`config.mk`:
```
export PLATFORM = ihp-sg13g2
export DESIGN_NAME = mem_req_replay
export DESIGN_NICKNAME = d
export VERILOG_FILES = /design/src/rtl/mem_if_pkg.sv /design/src/rtl/mem_replay_timer.sv /design/src/rtl/mem_req_replay.sv
export SDC_FILE = /design/constraint.sdc
export NUM_CORES = 1
export LEC_CHECK = 0
export BUFFER_PORTS_ARGS = -buffer_cell sg13g2_buf_2
export CORE_MARGIN = 35
export CORE_UTILIZATION = 46
export DETAILED_ROUTE_END_ITERATION = 8
export HOLD_SLACK_MARGIN = 0.02
export PLACE_DENSITY = 0.82
export SYNTH_ARGS = -nofsm -noshare
export SYNTH_HDL_FRONTEND = slang
export SYNTH_HIERARCHICAL = 1
export SYNTH_SLANG_ARGS = --single-unit
```
`constraint.sdc`:
```
create_clock -name clk -period 1.3 [get_ports clk]
set_input_delay 0.195 -clock clk [delete_from_list [all_inputs] [get_ports clk]]
set_output_delay 0.195 -clock clk [all_outputs]
set_load 0.02 [all_outputs]
```
`src/rtl/mem_if_pkg.sv`:
```
// Field layout, opcodes and FSM encoding shared by the mem_req_replay slice.
package mem_if_pkg;

    localparam int unsigned REQ_W  = 124;
    localparam int unsigned RESP_W = 253;
    localparam int unsigned ADDR_W = 40;
    localparam int unsigned TAG_W  = 10;
    localparam int unsigned CMD_W  = 5;
    localparam int unsigned TYP_W  = 3;
    localparam int unsigned DATA_W = 64;

    localparam int unsigned REQ_ADDR_LSB  = 84;
    localparam int unsigned REQ_TAG_LSB   = 74;
    localparam int unsigned REQ_CMD_LSB   = 69;
    localparam int unsigned REQ_TYP_LSB   = 66;
    localparam int unsigned RESP_TAG_LSB  = 203;
    localparam int unsigned RESP_NACK_BIT = 130;

    localparam logic [CMD_W-1:0] M_XRD = 5'd0;
    localparam logic [CMD_W-1:0] M_XWR = 5'd1;

    typedef enum logic [2:0] {
        ST_IDLE,
        ST_ISSUE,
        ST_WAIT,
        ST_BACKOFF,
        ST_DONE
    } state_e;

    typedef struct packed {
        logic [ADDR_W-1:0] addr;
        logic [TAG_W-1:0]  tag;
        logic [CMD_W-1:0]  cmd;
        logic [TYP_W-1:0]  typ;
        logic              kill;
        logic              phys;
        logic [DATA_W-1:0] data;
    } mem_req_t;

endpackage

```
`src/rtl/mem_replay_timer.sv`:
```
// Loadable down-counter with a zero flag; shared by back-off and WAIT timeout.
module mem_replay_timer #(
    parameter int unsigned CNT_W = 8
) (
    input  logic             clk,
    input  logic             rst,
    input  logic             load,
    input  logic [CNT_W-1:0] load_val,
    input  logic             dec,
    output logic             zero_c
);

    logic [CNT_W-1:0] cnt_q;

    always_ff @(posedge clk) begin
        if (rst) begin
            cnt_q <= '0;
        end else if (load) begin
            cnt_q <= load_val;
        end else if (dec && (cnt_q != '0)) begin
            cnt_q <= cnt_q - CNT_W'(1);
        end
    end

    assign zero_c = (cnt_q == '0);

endmodule

```
`src/rtl/mem_req_replay.sv`:
```
// Tags accelerator requests, replays nacked ones after a back-off and forwards one response each.
// Optional WAIT timeout with forced re-issue: define MEM_REPLAY_TIMEOUT_EN.
module mem_req_replay
    import mem_if_pkg::*;
#(
    parameter int unsigned MAX_RETRY   = 4,
    parameter int unsigned BACKOFF_CYC = 3
`ifdef MEM_REPLAY_TIMEOUT_EN
    ,
    parameter int unsigned TIMEOUT_CYC = 256
`endif
) (
    input  logic              clk,
    input  logic              rst,
    input  logic              acc_req_vld,
    output logic              acc_req_rdy,
    input  logic [REQ_W-1:0]  acc_req,
    output logic              mem_req_vld,
    input  logic              mem_req_rdy,
    output logic [REQ_W-1:0]  mem_req,
    input  logic              mem_resp_vld,
    input  logic [RESP_W-1:0] mem_resp,
    output logic              acc_resp_vld,
    output logic [RESP_W-1:0] acc_resp,
    output logic              acc_err,
    output logic              busy
);

    localparam int unsigned RETRY_W = (MAX_RETRY < 1) ? 1 : $clog2(MAX_RETRY + 1);
`ifdef MEM_REPLAY_TIMEOUT_EN
    localparam int unsigned TMR_MAX = (TIMEOUT_CYC > BACKOFF_CYC) ? TIMEOUT_CYC : BACKOFF_CYC;
`else
    localparam int unsigned TMR_MAX = BACKOFF_CYC;
`endif
    localparam int unsigned TMR_W = (TMR_MAX < 2) ? 1 : $clog2(TMR_MAX);

    state_e              state_q, state_d;
    logic [TAG_W-1:0]    tag_q, tag_d;
    logic [RETRY_W-1:0]  retry_q, retry_d;
    logic                err_q, err_d;
    mem_req_t            mreq_q, mreq_d;
    logic [RESP_W-1:0]   resp_q, resp_d;

    logic                rdy_q, mreq_vld_q, resp_vld_q, acc_err_q, busy_q;

    logic                tmr_load, tmr_dec, tmr_zero;
    logic [TMR_W-1:0]    tmr_val;
    logic                resp_match, resp_nack, retry_left;

    assign resp_match = mem_resp_vld && (mem_resp[RESP_TAG_LSB +: TAG_W] == tag_q);
    assign resp_nack  = mem_resp[RESP_NACK_BIT];
    assign retry_left = (retry_q < RETRY_W'(MAX_RETRY));

    mem_replay_timer #(.CNT_W(TMR_W)) u_timer (
        .clk      (clk),
        .rst      (rst),
        .load     (tmr_load),
        .load_val (tmr_val),
        .dec      (tmr_dec),
        .zero_c   (tmr_zero)
    );

    // Timers load N-1 so the zero flag is seen on the N-th cycle of the state.
    always_comb begin
        state_d  = state_q;
        tag_d    = tag_q;
        retry_d  = retry_q;
        err_d    = err_q;
        mreq_d   = mreq_q;
        resp_d   = resp_q;
        tmr_load = 1'b0;
        tmr_val  = '0;
        tmr_dec  = 1'b0;

        case (state_q)
            ST_IDLE: begin
                if (acc_req_vld) begin
                    mreq_d     = mem_req_t'(acc_req);
                    mreq_d.tag = tag_q;
                    retry_d    = '0;
                    err_d      = 1'b0;
                    state_d    = ST_ISSUE;
                end
            end
            ST_ISSUE: begin
                if (mem_req_rdy) begin
                    state_d = ST_WAIT;
`ifdef MEM_REPLAY_TIMEOUT_EN
                    tmr_load = 1'b1;
                    tmr_val  = TMR_W'(TIMEOUT_CYC - 1);
`endif
                end
            end
            ST_WAIT: begin
                if (resp_match) begin
                    if (!resp_nack) begin
                        resp_d  = mem_resp;
                        state_d = ST_DONE;
                    end else if (retry_left) begin
                        retry_d  = retry_q + RETRY_W'(1);
                        tmr_load = 1'b1;
                        tmr_val  = TMR_W'(BACKOFF_CYC - 1);
                        state_d  = ST_BACKOFF;
                    end else begin
                        resp_d  = mem_resp;
                        err_d   = 1'b1;
                        state_d = ST_DONE;
                    end
                end
`ifdef MEM_REPLAY_TIMEOUT_EN
                else if (tmr_zero) begin
                    if (retry_left) begin
                        retry_d = retry_q + RETRY_W'(1);
                        state_d = ST_ISSUE;
                    end else begin
                        resp_d  = '0;
                        err_d   = 1'b1;
                        state_d = ST_DONE;
                    end
                end else begin
                    tmr_dec = 1'b1;
                end
`endif
            end
            ST_BACKOFF: begin
                if (tmr_zero) begin
                    state_d = ST_ISSUE;
                end else begin
                    tmr_dec = 1'b1;
                end
            end
            ST_DONE: begin
                tag_d   = tag_q + TAG_W'(1);
                state_d = ST_IDLE;
            end
            default: state_d = ST_IDLE;
        endcase
    end

    // Outputs are registered from the next state so they line up with state_q.
    always_ff @(posedge clk) begin
        if (rst) begin
            state_q    <= ST_IDLE;
            tag_q      <= '0;
            retry_q    <= '0;
            err_q      <= 1'b0;
            mreq_q     <= '0;
            resp_q     <= '0;
            rdy_q      <= 1'b1;
            mreq_vld_q <= 1'b0;
            resp_vld_q <= 1'b0;
            acc_err_q  <= 1'b0;
            busy_q     <= 1'b0;
        end else begin
            state_q    <= state_d;
            tag_q      <= tag_d;
            retry_q    <= retry_d;
            err_q      <= err_d;
            mreq_q     <= mreq_d;
            resp_q     <= resp_d;
            rdy_q      <= (state_d == ST_IDLE);
            mreq_vld_q <= (state_d == ST_ISSUE);
            resp_vld_q <= (state_d == ST_DONE);
            acc_err_q  <= (state_d == ST_DONE) && err_d;
            busy_q     <= (state_d != ST_IDLE);
        end
    end

    assign acc_req_rdy  = rdy_q;
    assign mem_req_vld  = mreq_vld_q;
    assign mem_req      = mreq_q;
    assign acc_resp_vld = resp_vld_q;
    assign acc_resp     = resp_q;
    assign acc_err      = acc_err_q;
    assign busy         = busy_q;

endmodule
```
==> impl_metrics.toml, run 1 <==
[outcome]
status = "complete, but fails checks"
failed_checks = "negative setup slack"

[sta]
clock_skew_ns = 0.0152
setup_viol = 254
relSlewSlack_pct = 86.3
slew_viol_final = 0
rsz0062_at_grt = "true"
worstMarginPinSlew_ns = 0.344
drv_fanout = 0
whs_ns = 0.0732
fmax_mhz = 686
finalHoldViolCount = 0
period_minus_slack_ns = 1.46
fin_ws_ns = -0.158
period_share_pct = 112

[yosys]
synth.distinct_cells = 35
syn_area_per_cell_um2 = 18.8
yosysSeqAreaShare_pct = 58.6
ys_seq_elements = 400
ys_warn_count = 4
ys.flop_type = "dfrbpq_1"
syn_inst = 1780
netlist_area_um2 = 33400

[critical_path]
setup.worst_path.start_class = "flip-flop"
critPathKind = "reg -> reg"
crit_arrival_ns = 1.67
path_max_fanout = 8
worstPathRequired_ns = 1.51
end_kind = "flip-flop"

[floorplan]
dieArea_um2 = 115000
core_um2 = 71300
fp-row-count = 70
tap_cells = 0
die_h_um = 340
die_x_um = 340
ios = 764
start_util_pct = 46.9

[global_route]
grt_pass1_vias = 20942
antenna_found_initial = 2
grt_pass1_wl_um = 199000
grt_overflow = 0
gr-usage-all-layers_pct = 15.7
grt_max_degree = 9

[layout]
drive_above_1_share_pct = 45.5
final_util_pct = 79.2
fin_nets = 3898
finalInstanceArea_um2 = 56400
instances_no_fill = 3521
syn_to_final_growth_pct = 68.8

[clock_network]
cts_tree = "done"
cts_htree_levels = 3
clk_latency_ns = 0.37
cts_buffer_depth = 3
cts_buffers = 59
root_buffer = "buf_8"
cts_sinks = 400
path_clk_slew_ns = 0.03

[placement]
place.gp.congestion = 0.653
portBuffers = 753
placedInstanceArea_um2 = 44100
dp_hpwl_um = 91900
place_inst = 3070

[routing]
drc = 0
vias = 22544
drt_iter0_drc = 2640
vias_per_cell = 6.40
routedWlPerCell_um = 46.0
drt-pass1-iter-count = 5
wirelength_um = 162000
drtAntennaViolNets = 0

[power_and_ir_drop]
power_density_nw_per_um2 = 542
leakage_nw = 1630
p_total_w = 0.0306
ir_drop_uv = 22900

[worst_hold_path]
hold_class = "in -> reg"

[run]
maxCapViolations = 0
[cells in the mapped netlist, drive strengths merged (3+ instances only)]
library cell	count	area (um^2)
xnor2	15	218
xor2	4	58.1
buf	135	2130
nand4	4	43.5
nand3	5	45.4
nor2b	6	54.4
nor3	5	45.4
inv	6	32.7
and4	4	61.7
nor2	19	138
nand2	764	6200
nand2b	4	36.3
dfrbpq	400	19600
nand3b	4	50.8
a21oi	385	4470
nor4	3	54.4
[layout make-up]
cell class / count / area [um^2]
fillers: 2104 / 14800
flip-flops and latches: 400 / 19600
tie cells: 401 / 2910
diodes: 1 / 5.44
multi-input cells: 1236 / 12600
clock buffers: 65 / 2750
repair buffers: 1412 / 18600
inverters: 6 / 36.3
[placed cells by master, fill, tap and decap left out, types with 5 or more instances in the layout]
cell type and n:
buf_2 801, nand2_1 419, tiehi 400, dfrbpq_1 395, dlygate4sd3_1 353, nand2_2 345, a21oi_2 232, a21oi_1 153
buf_16 128, buf_1 117, buf_8 56, buf_4 22, nor2_1 17, xnor2_1 15, nand3_1 5, dfrbpq_2 5
[final timing paths]
| check | endpoint | slack [ns] | startpoint | cells past startpoint |
|---|---|---|---|---|
| setup / recovery | acc_resp[143] | -0.16 | tag_q[0] | 10 |
| hold reg to reg | acc_resp[130] | 0.29 | acc_resp[130] | 2 |
| hold / removal | busy | 0.07 | acc_req_vld | 3 |
| setup reg to reg | acc_resp[143] | -0.16 | tag_q[0] | 10 |
[repair_timing]
action                     in CTS  in global routing
setup buffers                  12                 20
pin swaps                     259                105
hold endpoints to repair      350                  3
hold buffers                  350                  3
setup endpoints to repair     259                373
gates resized for setup       224                239
[where the power goes]
group / internal (W) / switching, W / total (W)
Clock: 0.00672 / 0.00412 / 0.0108
Sequential: 0.0170 / 0.000104 / 0.0171
Combinational: 0.00126 / 0.00143 / 0.00268
[kinds of logic after synthesis]
family / after synthesis / synth area share, %
and+or+nand+nor: 825 / 20.4
AOI/OAI and AO/OA: 390 / 13.5
muxes: 2 / 0.109
DFF: 400 / 58.6
other: 3 / 0.0651
buffers and inverters: 141 / 6.48
xor gates and xnor gates: 19 / 0.825
[flip-flops by register name, indices dropped and copies added, names as in the netlist]
signal         cells
acc_resp         253
mem_req          124
tag_q             10
retry_q            3
state_q            3
u_timer/cnt_q      2
acc_err            1
acc_req_rdy        1
busy               1
err_q              1
mem_req_vld        1
[per-layer routing]
metal   track usage, %  routed length [um]
Metal2            39.9               75400
Metal5          0.0585                 840
Metal4            3.86               25000
Metal3            21.2               60700
[per-stage QoR]
step           setup TNS, ns  setup slack [ns]
2_1_floorplan              0            0.0346
3_3_place_gp          -88.53            -0.413
3_5_place_dp          -93.25            -0.449
4_1_cts                -5.88           -0.0527
5_1_grt               -39.55            -0.222
6_report              -21.79            -0.158
[critical path: stages (launching register included)]
cell      delay (ns)
dfrbpq_2        0.19
xnor2_1         0.13
and4_2          0.24
nand4_1         0.15
buf_4           0.14
buf_16          0.09
buf_16          0.09
buf_16          0.08
buf_16          0.07
nand2_2         0.04
a21oi_2         0.08
Note: power is estimated with default switching activity, not from simulation.
==> inputs of run 2 (changes only) <==
--- a/config.mk
+++ b/config.mk
@@ -5,12 +5,12 @@
 export SDC_FILE = /design/constraint.sdc
 export NUM_CORES = 1
 export LEC_CHECK = 0
-export BUFFER_PORTS_ARGS = -buffer_cell sg13g2_buf_2
-export CORE_MARGIN = 35
-export CORE_UTILIZATION = 46
+export CORE_MARGIN = 22
+export CORE_UTILIZATION = 50
 export DETAILED_ROUTE_END_ITERATION = 8
+export DONT_BUFFER_PORTS = 1
 export HOLD_SLACK_MARGIN = 0.02
-export PLACE_DENSITY = 0.82
+export PLACE_DENSITY = 0.74
 export SYNTH_ARGS = -nofsm -noshare
 export SYNTH_HDL_FRONTEND = slang
 export SYNTH_HIERARCHICAL = 1
==> run 2 against run 1 <==
Net effect:
- the run ends with negative hold slack, negative setup slack unresolved
- clock power about the same
- utilization is 6.4 points lower
- critical endpoint is now acc_resp[36]
- die area fell by 21%
- combinational power decreased by 42%
- worst hold slack lost 0.098 ns
- final cell count down 23%
- clock-buffer cell count stayed put
- largest cell class unchanged
- first-iteration DRC count fell by 27%
- setup slack lost 0.011 ns
- sequential share of layout area increased by 5.8 points
- fmax decreased by 0.77%
- cell area shrank 14%
==> impl_metrics.toml, run 2 (synthesized netlist as in run 1, its figures left out) <==
[critical_path]
path_max_fanout = 8
worstPathRequired_ns = 1.45
end_kind = "flip-flop"
endpoint = "acc_resp[36]"
r2r_cells = 8
crit_arrival_ns = 1.62
crit_path_start = "tag_q[2]"
setup.worst_path.start_class = "flip-flop"
critPathKind = "reg -> reg"
r2r_start = "tag_q[2]"
reg2reg_to = "acc_resp[36]"
ff2ff_setup_slack_ns = -0.17

[clock_network]
cts_tree = "done"
cts_htree_levels = 3
clk_latency_ns = 0.35
cts_buffer_depth = 3
root_buffer = "buf_8"
cts_buffers = 59
cts_sinks = 400
path_clk_slew_ns = 0.03

[floorplan]
core_um2 = 66400
tap_cells = 0
ios = 764
die_x_um = 303
dieArea_um2 = 91600
die_h_um = 303
start_util_pct = 50.4
fp-row-count = 68

[sta]
setup_viol = 249
finalSetupTns_ns = -25.76
finalHoldViolCount = 4
drv_fanout = 0
clock_skew_ns = 0.0152
slew_viol_final = 0
relSlewSlack_pct = 53.0
fin_ws_ns = -0.169
rsz0062_at_grt = "true"
worstMarginPinSlew_ns = 1.18
fmax_mhz = 681
period_minus_slack_ns = 1.47
whs_ns = -0.0248
period_share_pct = 113

[placement]
portBuffers = 0
placedInstanceArea_um2 = 36400
place.gp.congestion = 0.643
place_inst = 2232
pre_cts_ws_ns = -0.249
dp_hpwl_um = 66900

[layout]
diodes = 0
largest_reg_flops = 253
fin_nets = 3073
layout_commonest_cell = "tiehi"
drive_above_1_share_pct = 29.3
syn_to_final_growth_pct = 44.6
final_cell_mix = "tiehi, dfrbpq_1, nand2_1"
instances_no_fill = 2695
finalInstanceArea_um2 = 48300

[outcome]
status = "complete, but fails checks"
failed_checks = "negative hold slack, negative setup slack"

[global_route]
antenna_found_initial = 0
grt_overflow = 0
grt_max_degree = 399
grt_pass1_vias = 16316
gr-usage-all-layers_pct = 14.4
grt_pass1_wl_um = 148000

[routing]
drtAntennaViolNets = 0
vias = 17327
wirelength_um = 111000
routedWlPerCell_um = 41.3
drc = 0
drt-pass1-iter-count = 5
drt_iter0_drc = 1939
vias_per_cell = 6.43

[run]
maxCapViolations = 0

[power_and_ir_drop]
ir_drop_uv = 14900
leakage_nw = 1660
power_density_nw_per_um2 = 607

[worst_hold_path]
hold_class = "in -> reg"
whs_path_depth = 1
-- run 2: worst min path at each step --
stage | start | end | slack, ns
6_report | rst | mem_req[22] | -0.02
3_5_place_dp | err_q | err_q | 0.30
2_1_floorplan | rst | u_timer/cnt_q[0] | 0.25
5_1_grt | rst | mem_req[17] | 0.02
4_1_cts | mem_resp[74] | acc_resp[74] | -0.07
3_3_place_gp | err_q | err_q | 0.29
-- run 2: final cells by class --
| cell class | instances | area (um^2) |
|---|---|---|
| repair buffers | 587 | 10700 |
| clock buffers | 65 | 2750 |
| multi-input cells | 1236 | 12400 |
| inverters | 6 | 34.5 |
| tie cells | 401 | 2910 |
| fillers | 2322 | 18000 |
| flip-flops and latches | 400 | 19600 |
-- run 2: worst max-delay path: stages, from the launching register on --
cell and delay, ns:
dfrbpq_1 0.19, xnor2_1 0.14, and4_2 0.22, and4_2 0.22, buf_8 0.12, buf_8 0.10
buf_2 0.10, nand2_1 0.07, a21oi_1 0.13
-- run 2: stage by stage --
stage                     utilization [%]  total power, W
final                                72.8          0.0293
after global routing                 72.8          0.0298
after CTS                            71.2          0.0290
after detailed placement             54.9          0.0180
after global placement               54.9          0.0180
after floorplan                         -          0.0178
-- run 2: per-layer routing --
layer | vias to the layer above | wire length, um | track usage (%) | share of wire [%]
Metal2 | 8664 | 58700 | 38.9 | 53
Metal1 | 7535 | - | - | -
Metal3 | 1124 | 43000 | 19.8 | 39
Metal5 | - | 98 | 0 | 0.088
Metal4 | 4 | 9450 | 1.18 | 8.5
-- run 2: timing repair --
action / CTS / global route
setup buffers: 14 / 20
endpoints found under the setup margin: 258 / 319
resized for setup: 239 / 159
hold buffers: 367 / 1
cloned: 0 / 0
endpoints found under the hold margin: 371 / 1
pin swaps: 48 / 51
-- run 2: power breakdown --
group          total [W]  internal [W]  switching (W)
logic            0.00155      0.000840       0.000710
registers         0.0172        0.0170       0.000273
clock network     0.0106       0.00672        0.00383
total             0.0293        0.0245        0.00482
==> inputs of run 3 (changes only) <==
--- a/config.mk
+++ b/config.mk
@@ -7,10 +7,12 @@
 export LEC_CHECK = 0
 export CORE_MARGIN = 22
 export CORE_UTILIZATION = 50
+export CTS_BUF_LIST = sg13g2_buf_16
 export DETAILED_ROUTE_END_ITERATION = 8
 export DONT_BUFFER_PORTS = 1
 export HOLD_SLACK_MARGIN = 0.02
 export PLACE_DENSITY = 0.74
+export RECOVER_POWER = 100
 export SYNTH_ARGS = -nofsm -noshare
 export SYNTH_HDL_FRONTEND = slang
 export SYNTH_HIERARCHICAL = 1
==> run 3 against run 2 <==
Net effect:
- the flow finishes with violations (negative setup slack)
- critical path type unchanged
- fmax fell by 1.8%
- largest power group unchanged
- non-clock buffer count rose by 12
- sequential power barely moved
- critical path depth did not move
- clock power rose by 6%
- register-to-register slack got worse by 0.03 ns
- die area did not move
- critical endpoint is now acc_resp[164]
- routed wire length fell by 0.61%
==> impl_metrics.toml, run 3 (synthesized netlist as in run 1, its figures left out) <==
[outcome]
status = "complete, but fails checks"
failed_checks = "negative setup slack"

[power_and_ir_drop]
power.internal_w = 0.0251
ir_drop_uv = 15200
power_density_nw_per_um2 = 610
power_frac_comb_pct = 5.2
p_switching_w = 0.00489
power_frac_seq_pct = 57.6
p_clk_share_pct = 37.3
switching_share_pct = 16.3
leakage_nw = 1640

[clock_network]
cts_htree_levels = 3
root_buffer = "buf_16"
cts_tree = "done"
clk_latency_ns = 0.28
cts_buffers = 59
path_clk_slew_ns = 0.03
cts_buffer_depth = 3
cts_sinks = 400

[routing]
drc = 0
routedWlPerCell_um = 40.8
wirelength_um = 111000
drt_iter0_drc = 1910
vias_per_cell = 6.40
drt-pass1-iter-count = 5
vias = 17329
drtAntennaViolNets = 0

[critical_path]
path_max_fanout = 8
slowest_stage = "and4_2"
setup.worst_path.start_class = "flip-flop"
cp_cell_sequence = "xnor2_1 -> and4_2 -> and4_2 -> buf_16 -> buf_8 -> buf_8 -> nand2_2 -> a21oi_2"
cp_num_buf_inv = 3
crit_arrival_ns = 1.63
crit_path_start = "tag_q[2]"
r2r_start = "tag_q[2]"
end_kind = "flip-flop"
slowest_delay_ns = 0.26
cp_top_family = "simple AND/OR/NAND/NOR gates"
critPathKind = "reg -> reg"
worstPathRequired_ns = 1.43

[sta]
relSlewSlack_pct = 83.1
fmax_mhz = 669
clock_skew_ns = 0.00614
period_minus_slack_ns = 1.50
drv_fanout = 0
finalSetupTns_ns = -28.01
worstMarginPinSlew_ns = 0.424
setup_viol = 301
slew_viol_final = 0
rsz0062_at_grt = "true"
period_share_pct = 115
whs_ns = 0.0239
fin_ws_ns = -0.196
finalHoldViolCount = 0

[layout]
diodes = 0
fin_nets = 3085
num-fill-cells = 2214
largest_reg_flops = 253
drive_above_1_share_pct = 29.9
syn_to_final_growth_pct = 46.9
regArea_um2 = 19600
multiInputGateArea_um2 = 12400
final_cell_mix = "tiehi, dfrbpq_1, nand2_2"
layout_commonest_cell = "tiehi"

[global_route]
grt_pass1_vias = 16173
grt_max_degree = 399
antenna_found_initial = 0
gr-usage-all-layers_pct = 14.1
grt_overflow = 0
grt_pass1_wl_um = 145000

[floorplan]
dieArea_um2 = 91600
core_um2 = 66400
die_x_um = 303
fp-row-count = 68
ios = 764
tap_cells = 0
die_h_um = 303
start_util_pct = 50.4

[run]
maxCapViolations = 0

[placement]
pre_cts_ws_ns = -0.249
portBuffers = 0
dp_hpwl_um = 66900
place.gp.congestion = 0.643

[worst_hold_path]
hold_class = "in -> reg"
hp-start = "rst"
==> run 3: cell types whose count changed in the layout (fill, tap and decap cells not counted), moves of 3 or more <==
cell,delta
nand2_2,+15
buf_16,+21
buf_4,-3
nand2_1,-15
buf_1,+13
buf_2,-7
buf_8,-8
dlygate4sd3_1,-4
==> run 3: power by group through the flow <==
stage	registers [W]	logic, W	clock network (W)
floorplan	0.0173	0.000532	0
global placement	0.0174	0.000617	0
detailed placement	0.0174	0.000635	0
CTS	0.0172	0.00139	0.0110
global route	0.0173	0.00164	0.0116
finish	0.0172	0.00154	0.0112
==> run 3: worst register-to-register path, stage by stage, from the launching register on <==
cell and delay [ns]:
dfrbpq_1 0.19, xnor2_1 0.15, and4_2 0.22, and4_2 0.26
buf_16 0.12, buf_8 0.10, buf_8 0.09, nand2_2 0.09
a21oi_2 0.11
==> run 3: what timing repair did <==
action	in CTS	in global routing
setup endpoints to repair	258	330
hold endpoints to repair	365	0
resized for setup	292	161
hold buffers	364	0
setup buffers	9	42
pin swaps	36	76
==> run 3: cell type report <==
type                            instances  area share, %
Sequential cell                       400           39.9
Multi-Input combinational cell       1236           25.3
Timing Repair Buffer                  599           22.7
Tie cell                              401           5.93
Clock buffer                           65           6.00
Inverter                                6         0.0702
==> run 3: metal layers <==
metal,global-route usage (%),wire [um],share of wire (%)
Metal2,37.5,58200,53
Metal3,19.5,43200,39
Metal4,1.52,9190,8.3
Metal5,0.0296,26,0.024
==> run 3: final timing paths <==
| check | to | cells after the start | slack (ns) |
|---|---|---|---|
| hold / removal | mem_req[20] | 1 | 0.02 |
| setup reg to reg | acc_resp[164] | 8 | -0.20 |
| hold reg to reg | err_q | 2 | 0.30 |
| setup / recovery | acc_resp[164] | 8 | -0.20 |
==> run 3: stage by stage <==
step,area [um^2],utilization (%),total power [W],instances
final,49100,74.0,0.0300,2707
after global routing,49100,74.0,0.0305,2707
after CTS,47500,71.6,0.0296,2670
after detailed placement,36400,54.9,0.0180,2232
after global placement,36400,54.9,0.0180,2231
after floorplan,36300,-,0.0178,2178
